<file path="config.mk">
export PLATFORM = asap7
export DESIGN_NAME = ultrasonic_echo_meter
export DESIGN_NICKNAME = d
export VERILOG_FILES = /design/src/rtl/ultrasonic_pkg.sv /design/src/rtl/echo_sync.sv /design/src/rtl/ultrasonic_echo_meter.sv
export SDC_FILE = /design/constraint.sdc
export NUM_CORES = 1
export LEC_CHECK = 0
export BUFFER_PORTS_ARGS = -buffer_cell BUFx4_ASAP7_75t_R
export CORE_MARGIN = 1
export CORE_UTILIZATION = 50
export CORNER = TC
export DETAILED_ROUTE_END_ITERATION = 12
export PLACE_DENSITY = 0.8
export SLEW_MARGIN = 20
export SYNTH_ARGS = -nofsm -noshare
export SYNTH_HDL_FRONTEND = slang
export SYNTH_SLANG_ARGS = --single-unit
</file>
<file path="constraint.sdc">
# times in ps, capacitances in fF
create_clock -name clk -period 346 [get_ports clk]
set_clock_uncertainty 5 [all_clocks]
set_input_delay 51.9 -clock clk [delete_from_list [all_inputs] [get_ports clk]]
set_output_delay 51.9 -clock clk [all_outputs]
set_load 2 [all_outputs]
</file>
<file path="src/rtl/ultrasonic_pkg.sv">
// Shared definitions for the ultrasonic echo meter: state encoding,
// 50 MHz timing defaults and result constants.
package ultrasonic_pkg;

  typedef enum logic [2:0] {
    IDLE      = 3'd0,
    TRIG      = 3'd1,
    WAIT_RISE = 3'd2,
    MEASURE   = 3'd3,
    HOLDOFF   = 3'd4
  } state_t;

  // Timing defaults for a 50 MHz clk
  localparam int unsigned TRIG_CYCLES_DEF     = 500;        // 10 us
  localparam int unsigned RISE_TIMEOUT_DEF    = 100000;     // 2 ms
  localparam int unsigned MAX_ECHO_CYCLES_DEF = 1900000;    // 38 ms
  localparam int unsigned CYCLE_PERIOD_DEF    = 3000000;    // 60 ms

  // Result written when no valid echo was timed
  localparam logic [31:0] ECHO_NO_RESULT = 32'hFFFF_FFFF;

  // Round-trip echo cycles per centimetre at 50 MHz, used by the
  // downstream distance comparator
  localparam int unsigned CYCLES_PER_CM = 2900;

  // Saturating increment so no counter can ever wrap to zero
  function automatic logic [31:0] sat_inc(input logic [31:0] value);
    return (value == 32'hFFFF_FFFF) ? value : value + 32'd1;
  endfunction

endpackage

</file>
<file path="src/rtl/echo_sync.sv">
// Two-flop synchronizer for the asynchronous echo pin, followed by a
// history flop that turns the synchronized level into rise/fall pulses.
module echo_sync (
  input  logic clk,
  input  logic rst_n,
  input  logic echo,
  output logic level,
  output logic rise,
  output logic fall
);

  logic echo_meta;
  logic echo_sync_q;
  logic echo_hist;

  // Synchronizer chain plus one cycle of history for edge detection
  always_ff @(posedge clk or negedge rst_n) begin
    if (!rst_n) begin
      echo_meta   <= 1'b0;
      echo_sync_q <= 1'b0;
      echo_hist   <= 1'b0;
    end else begin
      echo_meta   <= echo;
      echo_sync_q <= echo_meta;
      echo_hist   <= echo_sync_q;
    end
  end

  assign level = echo_sync_q;
  assign rise  = echo_sync_q & ~echo_hist;
  assign fall  = ~echo_sync_q & echo_hist;

endmodule

</file>
<file path="src/rtl/ultrasonic_echo_meter.sv">
// HC-SR04 style ranging controller: fires the trigger pulse, times the
// echo width in clk cycles and publishes one result per ranging period.
//
// state     | meaning
// ----------|--------------------------------------------------------
// IDLE      | waiting for enable; period counter held at zero
// TRIG      | trigger pin high for TRIG_CYCLES
// WAIT_RISE | waiting for a synchronized echo rising edge
// MEASURE   | counting echo high cycles until fall or width limit
// HOLDOFF   | waiting for the ranging period to elapse
module ultrasonic_echo_meter
  import ultrasonic_pkg::*;
#(
  parameter int unsigned TRIG_CYCLES     = TRIG_CYCLES_DEF,
  parameter int unsigned RISE_TIMEOUT    = RISE_TIMEOUT_DEF,
  parameter int unsigned MAX_ECHO_CYCLES = MAX_ECHO_CYCLES_DEF,
  parameter int unsigned CYCLE_PERIOD    = CYCLE_PERIOD_DEF
) (
  input  logic        clk,
  input  logic        rst_n,
  input  logic        enable,
  input  logic        echo,
  output logic        trigger,
  output logic [31:0] echo_duration,
  output logic        valid,
  output logic        timeout,
  output logic        busy
);

  state_t      state;
  state_t      next_state;
  logic [31:0] period_cnt;
  logic [31:0] phase_tmr;
  logic [31:0] width_cnt;
  logic        echo_level;
  logic        echo_rise;
  logic        echo_fall;
  logic        result_load;
  logic        result_timeout;
  logic [31:0] result_value;
  logic        phase_done;
  logic        width_limit;

  echo_sync u_echo_sync (
    .clk   (clk),
    .rst_n (rst_n),
    .echo  (echo),
    .level (echo_level),
    .rise  (echo_rise),
    .fall  (echo_fall)
  );

  assign phase_done  = (phase_tmr == 32'd0);
  assign width_limit = (width_cnt >= MAX_ECHO_CYCLES);

  // State register
  always_ff @(posedge clk or negedge rst_n) begin
    if (!rst_n) begin
      state <= IDLE;
    end else begin
      state <= next_state;
    end
  end

  // Next-state logic; a rise takes priority over a coincident timeout,
  // and a fall over a coincident width limit, so a real echo always wins
  always_comb begin
    next_state = state;
    case (state)
      IDLE: begin
        if (enable) next_state = TRIG;
      end
      TRIG: begin
        if (phase_done) next_state = WAIT_RISE;
      end
      WAIT_RISE: begin
        if (echo_rise)       next_state = MEASURE;
        else if (phase_done) next_state = HOLDOFF;
      end
      MEASURE: begin
        if (echo_fall || width_limit) next_state = HOLDOFF;
      end
      HOLDOFF: begin
        if (period_cnt >= CYCLE_PERIOD - 1) next_state = IDLE;
      end
      default: next_state = IDLE;
    endcase
  end

  // Output decode: which cycle produces a result and what it is
  always_comb begin
    result_load    = 1'b0;
    result_timeout = 1'b0;
    result_value   = ECHO_NO_RESULT;
    busy           = (state != IDLE);
    case (state)
      WAIT_RISE: begin
        if (!echo_rise && phase_done) begin
          result_load    = 1'b1;
          result_timeout = 1'b1;
        end
      end
      MEASURE: begin
        if (echo_fall) begin
          result_load  = 1'b1;
          result_value = width_cnt;
        end else if (width_limit) begin
          result_load    = 1'b1;
          result_timeout = 1'b1;
        end
      end
      default: begin
        result_load = 1'b0;
      end
    endcase
  end

  // Period counter: zero while idle, so it reads 0 on the first TRIG cycle
  always_ff @(posedge clk or negedge rst_n) begin
    if (!rst_n) begin
      period_cnt <= 32'd0;
    end else if (state == IDLE) begin
      period_cnt <= 32'd0;
    end else begin
      period_cnt <= sat_inc(period_cnt);
    end
  end

  // Phase down-timer shared by the trigger pulse and the rise timeout
  always_ff @(posedge clk or negedge rst_n) begin
    if (!rst_n) begin
      phase_tmr <= 32'd0;
    end else if (state == IDLE && next_state == TRIG) begin
      phase_tmr <= TRIG_CYCLES - 1;
    end else if (state == TRIG && next_state == WAIT_RISE) begin
      phase_tmr <= RISE_TIMEOUT - 1;
    end else if (!phase_done) begin
      phase_tmr <= phase_tmr - 32'd1;
    end
  end

  // Echo width counter: cleared on the rise, counts high cycles in MEASURE
  always_ff @(posedge clk or negedge rst_n) begin
    if (!rst_n) begin
      width_cnt <= 32'd0;
    end else if (state == WAIT_RISE && echo_rise) begin
      width_cnt <= 32'd0;
    end else if (state == MEASURE && echo_level) begin
      width_cnt <= sat_inc(width_cnt);
    end
  end

  // Registered outputs; trigger follows next_state so it is glitch-free
  // and aligned exactly with the TRIG state
  always_ff @(posedge clk or negedge rst_n) begin
    if (!rst_n) begin
      trigger       <= 1'b0;
      valid         <= 1'b0;
      timeout       <= 1'b0;
      echo_duration <= 32'd0;
    end else begin
      trigger <= (next_state == TRIG);
      valid   <= result_load;
      timeout <= result_timeout;
      if (result_load) echo_duration <= result_value;
    end
  end

endmodule

</file>
# After elaboration in Yosys (flattened, before gate mapping)
# Cells that the tools add are included.
# classes
n_addsub	3
magnitude_cmp	2
n_eq_ne	11
mux	23
bitwise	4
reduce_logical	12
# op_table
operator	count
2-to-1 mux 32 bit	10
adder 32 x 1 -> 32 bit (second input constant)	2
== test 32 bit (second input constant)	2
greater-or-equal comparator 32 x 21 -> 1 bit (second input constant)	1
greater-or-equal comparator 32 x 22 -> 1 bit (second input constant)	1
zero test 32 bit	1
subtractor 32 x 1 -> 32 bit (second input constant)	1
2-to-1 mux 3 bit	6
one-hot mux 3 bit (5 select lines)	1
== test 3 x 2 -> 1 bit (second input constant)	3
== test 3 x 1 -> 1 bit (second input constant)	2
logical AND 1 bit	5
2-to-1 mux 1 bit	4
inequality test 2 bit (second input constant)	2
one-hot mux 1 bit (2 select lines)	2
== test 3 bit (second input constant)	1
zero test 3 bit	1
inequality test 3 x 1 -> 1 bit (second input constant)	1
nonzero test 3 bit	1
AND 1 bit	2
inverter 1 bit	2
AND reduction 2 bit	1
nonzero test 2 bit	1
zero test 1 bit	1
logical OR 1 bit	1
# word_totals
reg_bits	137
in_bits	4
word_cells	66

# Logic depth before layout (Yosys ltp)
# Gate-level depths: netlist of run 1.
# logic_depth
word_depth	9
depth_mapped	9
depth_no_buf	7

# By module
# Synthesis of run 1 repeated with hierarchy kept, for this count alone.
# hier_totals
hier_cells	770
hier_area_um2	114.191
# by_module_without_submodules
mod	n_inst	cells_each	area_per_inst_um2
ultrasonic_echo_meter	1	762	112.645
echo_sync	1	8	1.545

# Least setup slack after synthesis of run 1
# No wires, ideal clock.
# synth_timing
path_type	reg2reg
from	reg phase_tmr[9]
to	reg echo_duration[14]
arrival_ps	334.0
slack_ps	-20.7
stages_incl_launch_ff	8
n_path_buf	1
synth_period_minus_slack_ps	366.7
path_cell_list	DFFASRHQNx1 -> AND4x1 -> AND5x1 -> AND3x1 -> AO32x1 -> NOR2x1 -> BUFx2 -> AOI22x1
# synth_between
elab_chain_len	4
# synth_lines
item	line_no	text
start: declaration	ultrasonic_echo_meter.sv:33	logic [31:0] phase_tmr;
start signal: assignment	ultrasonic_echo_meter.sv:134	phase_tmr <= TRIG_CYCLES - 1;
start signal: assignment	ultrasonic_echo_meter.sv:136	phase_tmr <= RISE_TIMEOUT - 1;
start signal: assignment	ultrasonic_echo_meter.sv:138	phase_tmr <= phase_tmr - 32'd1;
zero test 32 bit	ultrasonic_echo_meter.sv:53	assign phase_done = (phase_tmr == 32'd0);
logical AND 1 bit	ultrasonic_echo_meter.sv:98	if (!echo_rise && phase_done) begin
2-to-1 mux 1 bit	ultrasonic_echo_meter.sv:98	
one-hot mux 1 bit (2 select lines)	ultrasonic_echo_meter.sv:96	case (state)
end signal: assignment	ultrasonic_echo_meter.sv:165	if (result_load) echo_duration <= result_value;
end: declaration	ultrasonic_echo_meter.sv:24	output logic [31:0] echo_duration,
# Every way passes these cells.
# A chain may end at the register's enable or synchronous reset.

# Worst setup path after layout of run 1
# layout_timing
from	reg period_cnt[4]
to	reg period_cnt[29]
# layout_between
elab_chain_len	3
# layout_lines
item	line_no	text
start: declaration	ultrasonic_echo_meter.sv:32	logic [31:0] period_cnt;
start signal: assignment	ultrasonic_echo_meter.sv:125	period_cnt <= sat_inc(period_cnt);
adder 32 x 1 -> 32 bit	ultrasonic_pkg.sv:28	return (value == 32'hFFFF_FFFF) ? value : value + 32'd1;
2-to-1 mux 32 bit	ultrasonic_pkg.sv:28	
2-to-1 mux 32 bit	ultrasonic_echo_meter.sv:122	end else if (state == IDLE) begin
# Several ways; a longest one is shown, not always the timed one. The select of a mux whose other input is x is not followed.

==> results of run 1 <==
through the flow:
step,worst slack [ps],utilization (%)
after floorplan,-16.5,-
after global placement,5.55,60.7
after detailed placement,-0.818,60.7
after CTS,-3.54,64.0
after global routing,-11.0,64.9
final,-3.73,64.9
cells by family (layout without fill, tap and decap cells):
group / count (synthesis) / after routing / synth area share [%]
other cells: 1 / 137 / 0.0419
compound gates: 134 / 135 / 15.0
flops: 137 / 137 / 49.7
buf+inv: 112 / 289 / 5.62
xor+xnor: 41 / 41 / 6.33
simple gates: 252 / 252 / 23.3
per-layer routing:
layer	routed length, um	vias to the layer above	track usage [%]	part of all wire, %
M1	-	2788	-	-
M2	709	4094	21.1	36
M3	1050	421	19.5	53
M4	182	34	2.02	9.2
M5	31	0	1.89	1.6
M6	0	0	0	0
M7	0	-	0	0
power groups by stage:
stage | Clock, mW | Sequential, mW | Combinational [mW]
6_report | 0.459 | 0.350 | 0.151
5_1_grt | 0.478 | 0.351 | 0.159
4_1_cts | 0.462 | 0.350 | 0.145
3_5_place_dp | 0 | 0.357 | 0.144
3_3_place_gp | 0 | 0.357 | 0.141
2_1_floorplan | 0 | 0.363 | 0.0931
layout by cell type (no fill, tap or decap), types with 3 or more instances in the layout:
cell type	instances
OR5x1	10
INVx6	4
NAND3x1	3
OA21x2	21
OR4x1	13
AND3x1	47
AOI211x1	3
OA211x2	10
DFFASRHQNx1	137
OR2x2	13
AOI22x1	34
AOI21x1	15
AND2x2	55
NAND2x1	19
INVx5	4
INVx4	4
BUFx4	40
AND5x1	5
BUFx10	16
AO21x1	36
XNOR2x2	37
OR3x1	13
INVx1	87
BUFx3	114
BUFx6f	10
TIEHIx1	137
OAI21x1	10
NOR3x1	9
NOR2x1	26
BUFx2	5
AND4x1	27
tightest hold or removal path, cell delays in order:
cell   delay, ps
BUFx2         15
BUFx4         24
BUFx2         18
path summary, 6_finish.rpt:
| path | endpoint | slack, ps | cells past startpoint |
|---|---|---|---|
| hold reg to reg | u_echo_sync.level$_DFF_PN0_ | 37 | 1 |
| setup / recovery | period_cnt[29]$_DFFE_PN0P_ | -4 | 7 |
| max in group asynchronous | period_cnt[20]$_DFFE_PN0P_ | 215 | 4 |
| min in group asynchronous | phase_tmr[4]$_DFFE_PN0P_ | 9 | 3 |
| setup reg to reg | period_cnt[29]$_DFFE_PN0P_ | -4 | 7 |
| hold / removal | u_echo_sync.echo_meta$_DFF_PN0_ | 6 | 3 |
flip-flops by register name (all words and copies together), names as in the netlist:
signal	flops
width_cnt	32
trigger	1
u_echo_sync.echo_meta	1
valid	1
phase_tmr	32
u_echo_sync.echo_hist	1
echo_duration	32
u_echo_sync.level	1
state	3
period_cnt	32
timeout	1
what timing repair did:
item,CTS,global route
endpoints found under the hold margin,46,0
endpoints found under the setup margin,11,72
gates cloned,0,4
setup buffers,8,6
gates resized for setup,4,21
hold buffers,5,0
pin swaps,4,10
final cells by class:
type / instances / area [sq um] / share of cell area (%)
Sequential cell: 137 / 51.9 / 38.8
Tap cell: 106 / 3.09 / 2.31
Clock inverter: 15 / 2.30 / 1.72
Tie cell: 137 / 5.99 / 4.48
Clock buffer: 17 / 3.37 / 2.52
Inverter: 88 / 3.89 / 2.91
Timing Repair Buffer: 169 / 15.9 / 11.9
Multi-Input combinational cell: 428 / 47.3 / 35.4
==> impl_metrics.yaml, run 1 <==
final_layout:
  fillers: 976
  syn2layout_area_growth_pct: 28.0
  finalNonFillerCells: 1097
  antenna_cells: 0
  design_area_sq_um: 134
  drive_above_1_share_pct: 35.7
  fin_nets: 982
clock_tree:
  path_clk_slew_ps: 17
  clk_latency_ps: 88
  cts.htree.levels: 4
  cts.sink_count: 137
  root_buffer: "BUFx4"
  cts.path.max_buffers: 2
  numCtsBuffers: 17
  cts_tree: "built"
yosys:
  ys_top_cells_by_area: "DFFASRHQNx1 (50%), XNOR2x2 (5.7%), AOI22x1 (4.7%)"
  yosysSeqAreaShare_pct: 49.7
  ys_async_sr_fraction_pct: 100
  yosysWarnings: 1
  synth.avg_cell_area_sq_um: 0.154
  synth_commonest_cells: "DFFASRHQNx1 (137), INVx1 (88), AND2x2 (56)"
  synth_top_area_cell: "DFFASRHQNx1"
  synthFlopType: "DFFASRHQNx1"
  syn_area_sq_um: 104
  synthCells: 677
  ys_ff_latch: 137
  synth_top_area_share_pct: 49.7
  yosysMostFrequentCell: "DFFASRHQNx1"
  synth_cell_type_count: 38
drt:
  vias: 7337
  dr.pass1.iters: 4
  drc: 0
  antenna_left: 0
  wl_um: 1970
  viasPerCell: 6.69
  post_drt_wl_per_cell_um: 1.80
  first_iter_violations: 158
power:
  powerDensity_nw_per_um2: 7170
  netSwitchingFraction_pct: 33.4
  clkPwrFrac_pct: 47.8
  seqPwrFrac_pct: 36.5
  leakagePower_nw: 122
  internal-power_mw: 0.640
  power.switching_mw: 0.320
  p_total_mw: 0.960
  ir_drop_mv: 2.97
  power_frac_comb_pct: 15.7
sta:
  rsz0062_at_grt: "true"
  hold_ws_ps: 5.58
  clock.fmax_mhz: 2860
  setup_ws_ps: -3.73
  max_slew_margin_pct: 47.3
  tns_ps: -13.1
  tightest_slew_ps: 169
  post-route-period-util_pct: 101
  setup_viol: 15
  final_hold_viol_count: 0
  period_minus_slack_ps: 350
  finalMaxSlewViolations: 0
run_status:
  violations: "negative setup slack"
  status: "finished, violations left"
setup_path:
  cp_num_buf_inv: 1
  crit_path_frequent_cell: "OR4x2"
  required_ps: 406
  slowest_delay_ps: 63
  path_cells: "OR5x1 -> OR4x2 -> OR4x2 -> BUFx6f -> AND3x4 -> XNOR2x2 -> AND2x2"
  path_max_fanout: 4
  crit_type: "register to register"
  cp-end-kind: "register"
  r2r_start: "period_cnt[4]$_DFFE_PN0P_"
  critPathLaunchType: "register"
  crit_family: "simple AND/OR/NAND/NOR gates"
  cp_slowest_cell: "DFFASRHQNx1"
  worstPathArrival_ps: 410
  setup.worst_path.start: "period_cnt[4]$_DFFE_PN0P_"
global_route:
  grt_usage_pct: 9.12
  overflow: 0
  grt_start_max_net_pins: 46
  grt_pass1_wl_um: 3220
  grt_pass1_vias: 6857
flow_run:
  cap_violations: 0
floorplanning:
  row_count: 53
  floorplan.initialDensity_pct: 50.6
  die_w_um: 16.5
  core_area_sq_um: 206
  die_h_um: 16.5
  die_area_sq_um: 271
  ios: 40
place:
  dpl_cell_area_sq_um: 125
  dpl.cell_count: 1042
  gp_congestion: 0.578
  place_hpwl_um: 1400
  io_buffers: 39
worst_hold_path:
  worstHoldStart: "echo"
  worstHoldPathType: "primary input to register"
No activity file was read; power rests on OpenSTA's default activity.
==> run 2: changes to the inputs <==
- BUFFER_PORTS_ARGS: -buffer_cell BUFx4_ASAP7_75t_R -> -buffer_cell BUFx2_ASAP7_75t_R
- RECOVER_POWER: default -> 25
- SLEW_MARGIN: 20 -> default
==> run 2 against run 1 <==
  * The flow still finishes with violations (negative setup slack)
  * Count of clock-buffer cells in the layout grew 8
  * Register-to-register slack is essentially flat
  * Via count grew 0.11%
  * Sequential share of layout area grew 0.79 points
  * Hold slack lost 1.0 ps
  * Global-route usage shrank 0.067 points
  * Fmax grew 0.23%
  * Clock power grew 5.2%
  * Total power grew 2.2%
  * Utilization shrank 1.3 points
  * Sequential cell count is the same
  * Largest cell class unchanged
==> impl_metrics.yaml, run 2 (synthesis results as in run 1) <==
run_status:
  status: "finished, violations left"
  violations: "negative setup slack"
clock_tree:
  clk_latency_ps: 84
  numCtsBuffers: 17
  cts.path.max_buffers: 2
  cts.htree.levels: 4
  cts_tree: "built"
  root_buffer: "BUFx4"
  cts.sink_count: 137
  path_clk_slew_ps: 15
floorplanning:
  core_area_sq_um: 206
  die_w_um: 16.5
  floorplan.initialDensity_pct: 50.6
  die_area_sq_um: 271
  die_h_um: 16.5
  row_count: 53
  ios: 40
global_route:
  grt_start_max_net_pins: 51
  grt_usage_pct: 9.06
  grt_pass1_vias: 6684
  grt_pass1_wl_um: 3170
  overflow: 0
setup_path:
  cp_slowest_cell: "DFFASRHQNx1"
  cp_num_buf_inv: 1
  worstPathArrival_ps: 408
  required_ps: 405
  crit_type: "register to register"
  crit_family: "simple AND/OR/NAND/NOR gates"
  critPathLaunchType: "register"
  slowest_delay_ps: 60
  path_max_fanout: 4
  cp-end-kind: "register"
  path_cells: "OR5x1 -> OR4x2 -> OR4x1 -> BUFx6f -> AND3x4 -> XNOR2x2 -> AND2x2"
sta:
  tns_ps: -4.46
  clock.fmax_mhz: 2870
  tightest_slew_ps: 229
  hold_ws_ps: 4.55
  max_slew_margin_pct: 28.4
  period_minus_slack_ps: 349
  rsz0062_at_grt: "true"
  finalMaxSlewViolations: 0
  setup_viol: 2
  final_hold_viol_count: 0
  setup_ws_ps: -2.93
  post-route-period-util_pct: 101
power:
  power_frac_comb_pct: 14.9
  internal-power_mw: 0.698
  power.switching_mw: 0.282
  seqPwrFrac_pct: 35.8
  ir_drop_mv: 2.87
  powerDensity_nw_per_um2: 7480
  p_total_mw: 0.980
  netSwitchingFraction_pct: 28.8
  leakagePower_nw: 116
  clkPwrFrac_pct: 49.3
drt:
  dr.pass1.iters: 4
  drc: 0
  viasPerCell: 6.76
  first_iter_violations: 167
  antenna_left: 0
  post_drt_wl_per_cell_um: 1.81
  wl_um: 1970
  vias: 7345
final_layout:
  design_area_sq_um: 131
  finalNonFillerCells: 1087
  utilization_pct: 63.6
  drive_above_1_share_pct: 35.0
  antenna_cells: 0
  fin_nets: 972
  fillers: 991
  mostFrequentLayoutCells: "DFFASRHQNx1 (137), TIEHIx1 (137), BUFx3 (106)"
  syn2layout_area_growth_pct: 25.5
place:
  place_hpwl_um: 1390
  dpl.cell_count: 1045
  dpl_cell_area_sq_um: 124
  gp_congestion: 0.581
  io_buffers: 39
  pre_cts_ws_ps: 4.35
flow_run:
  cap_violations: 0
worst_hold_path:
  worstHoldPathType: "primary input to register"
==> run 2: cell types whose count changed in the layout (fill, tap and decap cells not counted), moves of 3 or more <==
cell    delta
BUFx10     +5
BUFx2     +43
BUFx3      -8
BUFx4     -39
BUFx6f     -6
INVx3      +3
INVx5      -4
INVx6      -3
==> run 2: worst paths after layout <==
path	to	cells after the start	start	slack [ps]
worst max-delay path	period_cnt[29]$_DFFE_PN0P_	7	period_cnt[1]$_DFFE_PN0P_	-3
min in group asynchronous	phase_tmr[20]$_DFFE_PN0P_	3	rst_n	13
max in group asynchronous	period_cnt[17]$_DFFE_PN0P_	4	rst_n	159
worst min register to register	u_echo_sync.level$_DFF_PN0_	1	u_echo_sync.echo_meta$_DFF_PN0_	38
worst min-delay path	phase_tmr[31]$_DFFE_PN0P_	4	enable	5
worst max register to register	period_cnt[29]$_DFFE_PN0P_	7	period_cnt[1]$_DFFE_PN0P_	-3
==> run 2: area by class of cell <==
type                       count  area (sq um)  share of cell area, %
timing repair buffer         159          13.5                   10.3
tie                          137          5.99                   4.57
clock buffer                  25          4.81                   3.67
inverter                      88          3.88                   2.96
clock inverter                 7         0.612                  0.467
sequential                   137          51.9                   39.6
multi-input combinational    428          47.3                   36.1
tap                          106          3.09                   2.36
==> run 2: power by group through the flow <==
stage	combinational (mW)	clock, mW	sequential (mW)
finish	0.146	0.483	0.351
global route	0.153	0.503	0.353
CTS	0.145	0.487	0.351
detailed placement	0.144	0	0.357
global placement	0.141	0	0.357
floorplan	0.0931	0	0.363
==> run 2: repair_timing <==
action / in CTS / in global routing
hold buffers: 6 / 0
setup endpoints to repair: 2 / 46
gates cloned: 0 / 1
pin swaps: 0 / 9
hold endpoints to repair: 39 / 0
resized for setup: 1 / 7
setup buffers: 0 / 3
==> run 2: worst min-delay path: cells and delay by family <==
family	cells	cell delay (ps)
compound gates	2	32
buf+inv	2	23
==> run 2: metal layers <==
| metal | global-route usage [%] | vias up | routed length (um) |
|---|---|---|---|
| M1 | - | 2770 | - |
| M2 | 21.0 | 4125 | 712 |
| M3 | 19.0 | 414 | 1030 |
| M4 | 2.09 | 36 | 180 |
| M5 | 2.30 | 0 | 38 |
| M6 | 0 | 0 | 0 |
| M7 | 0 | - | 0 |
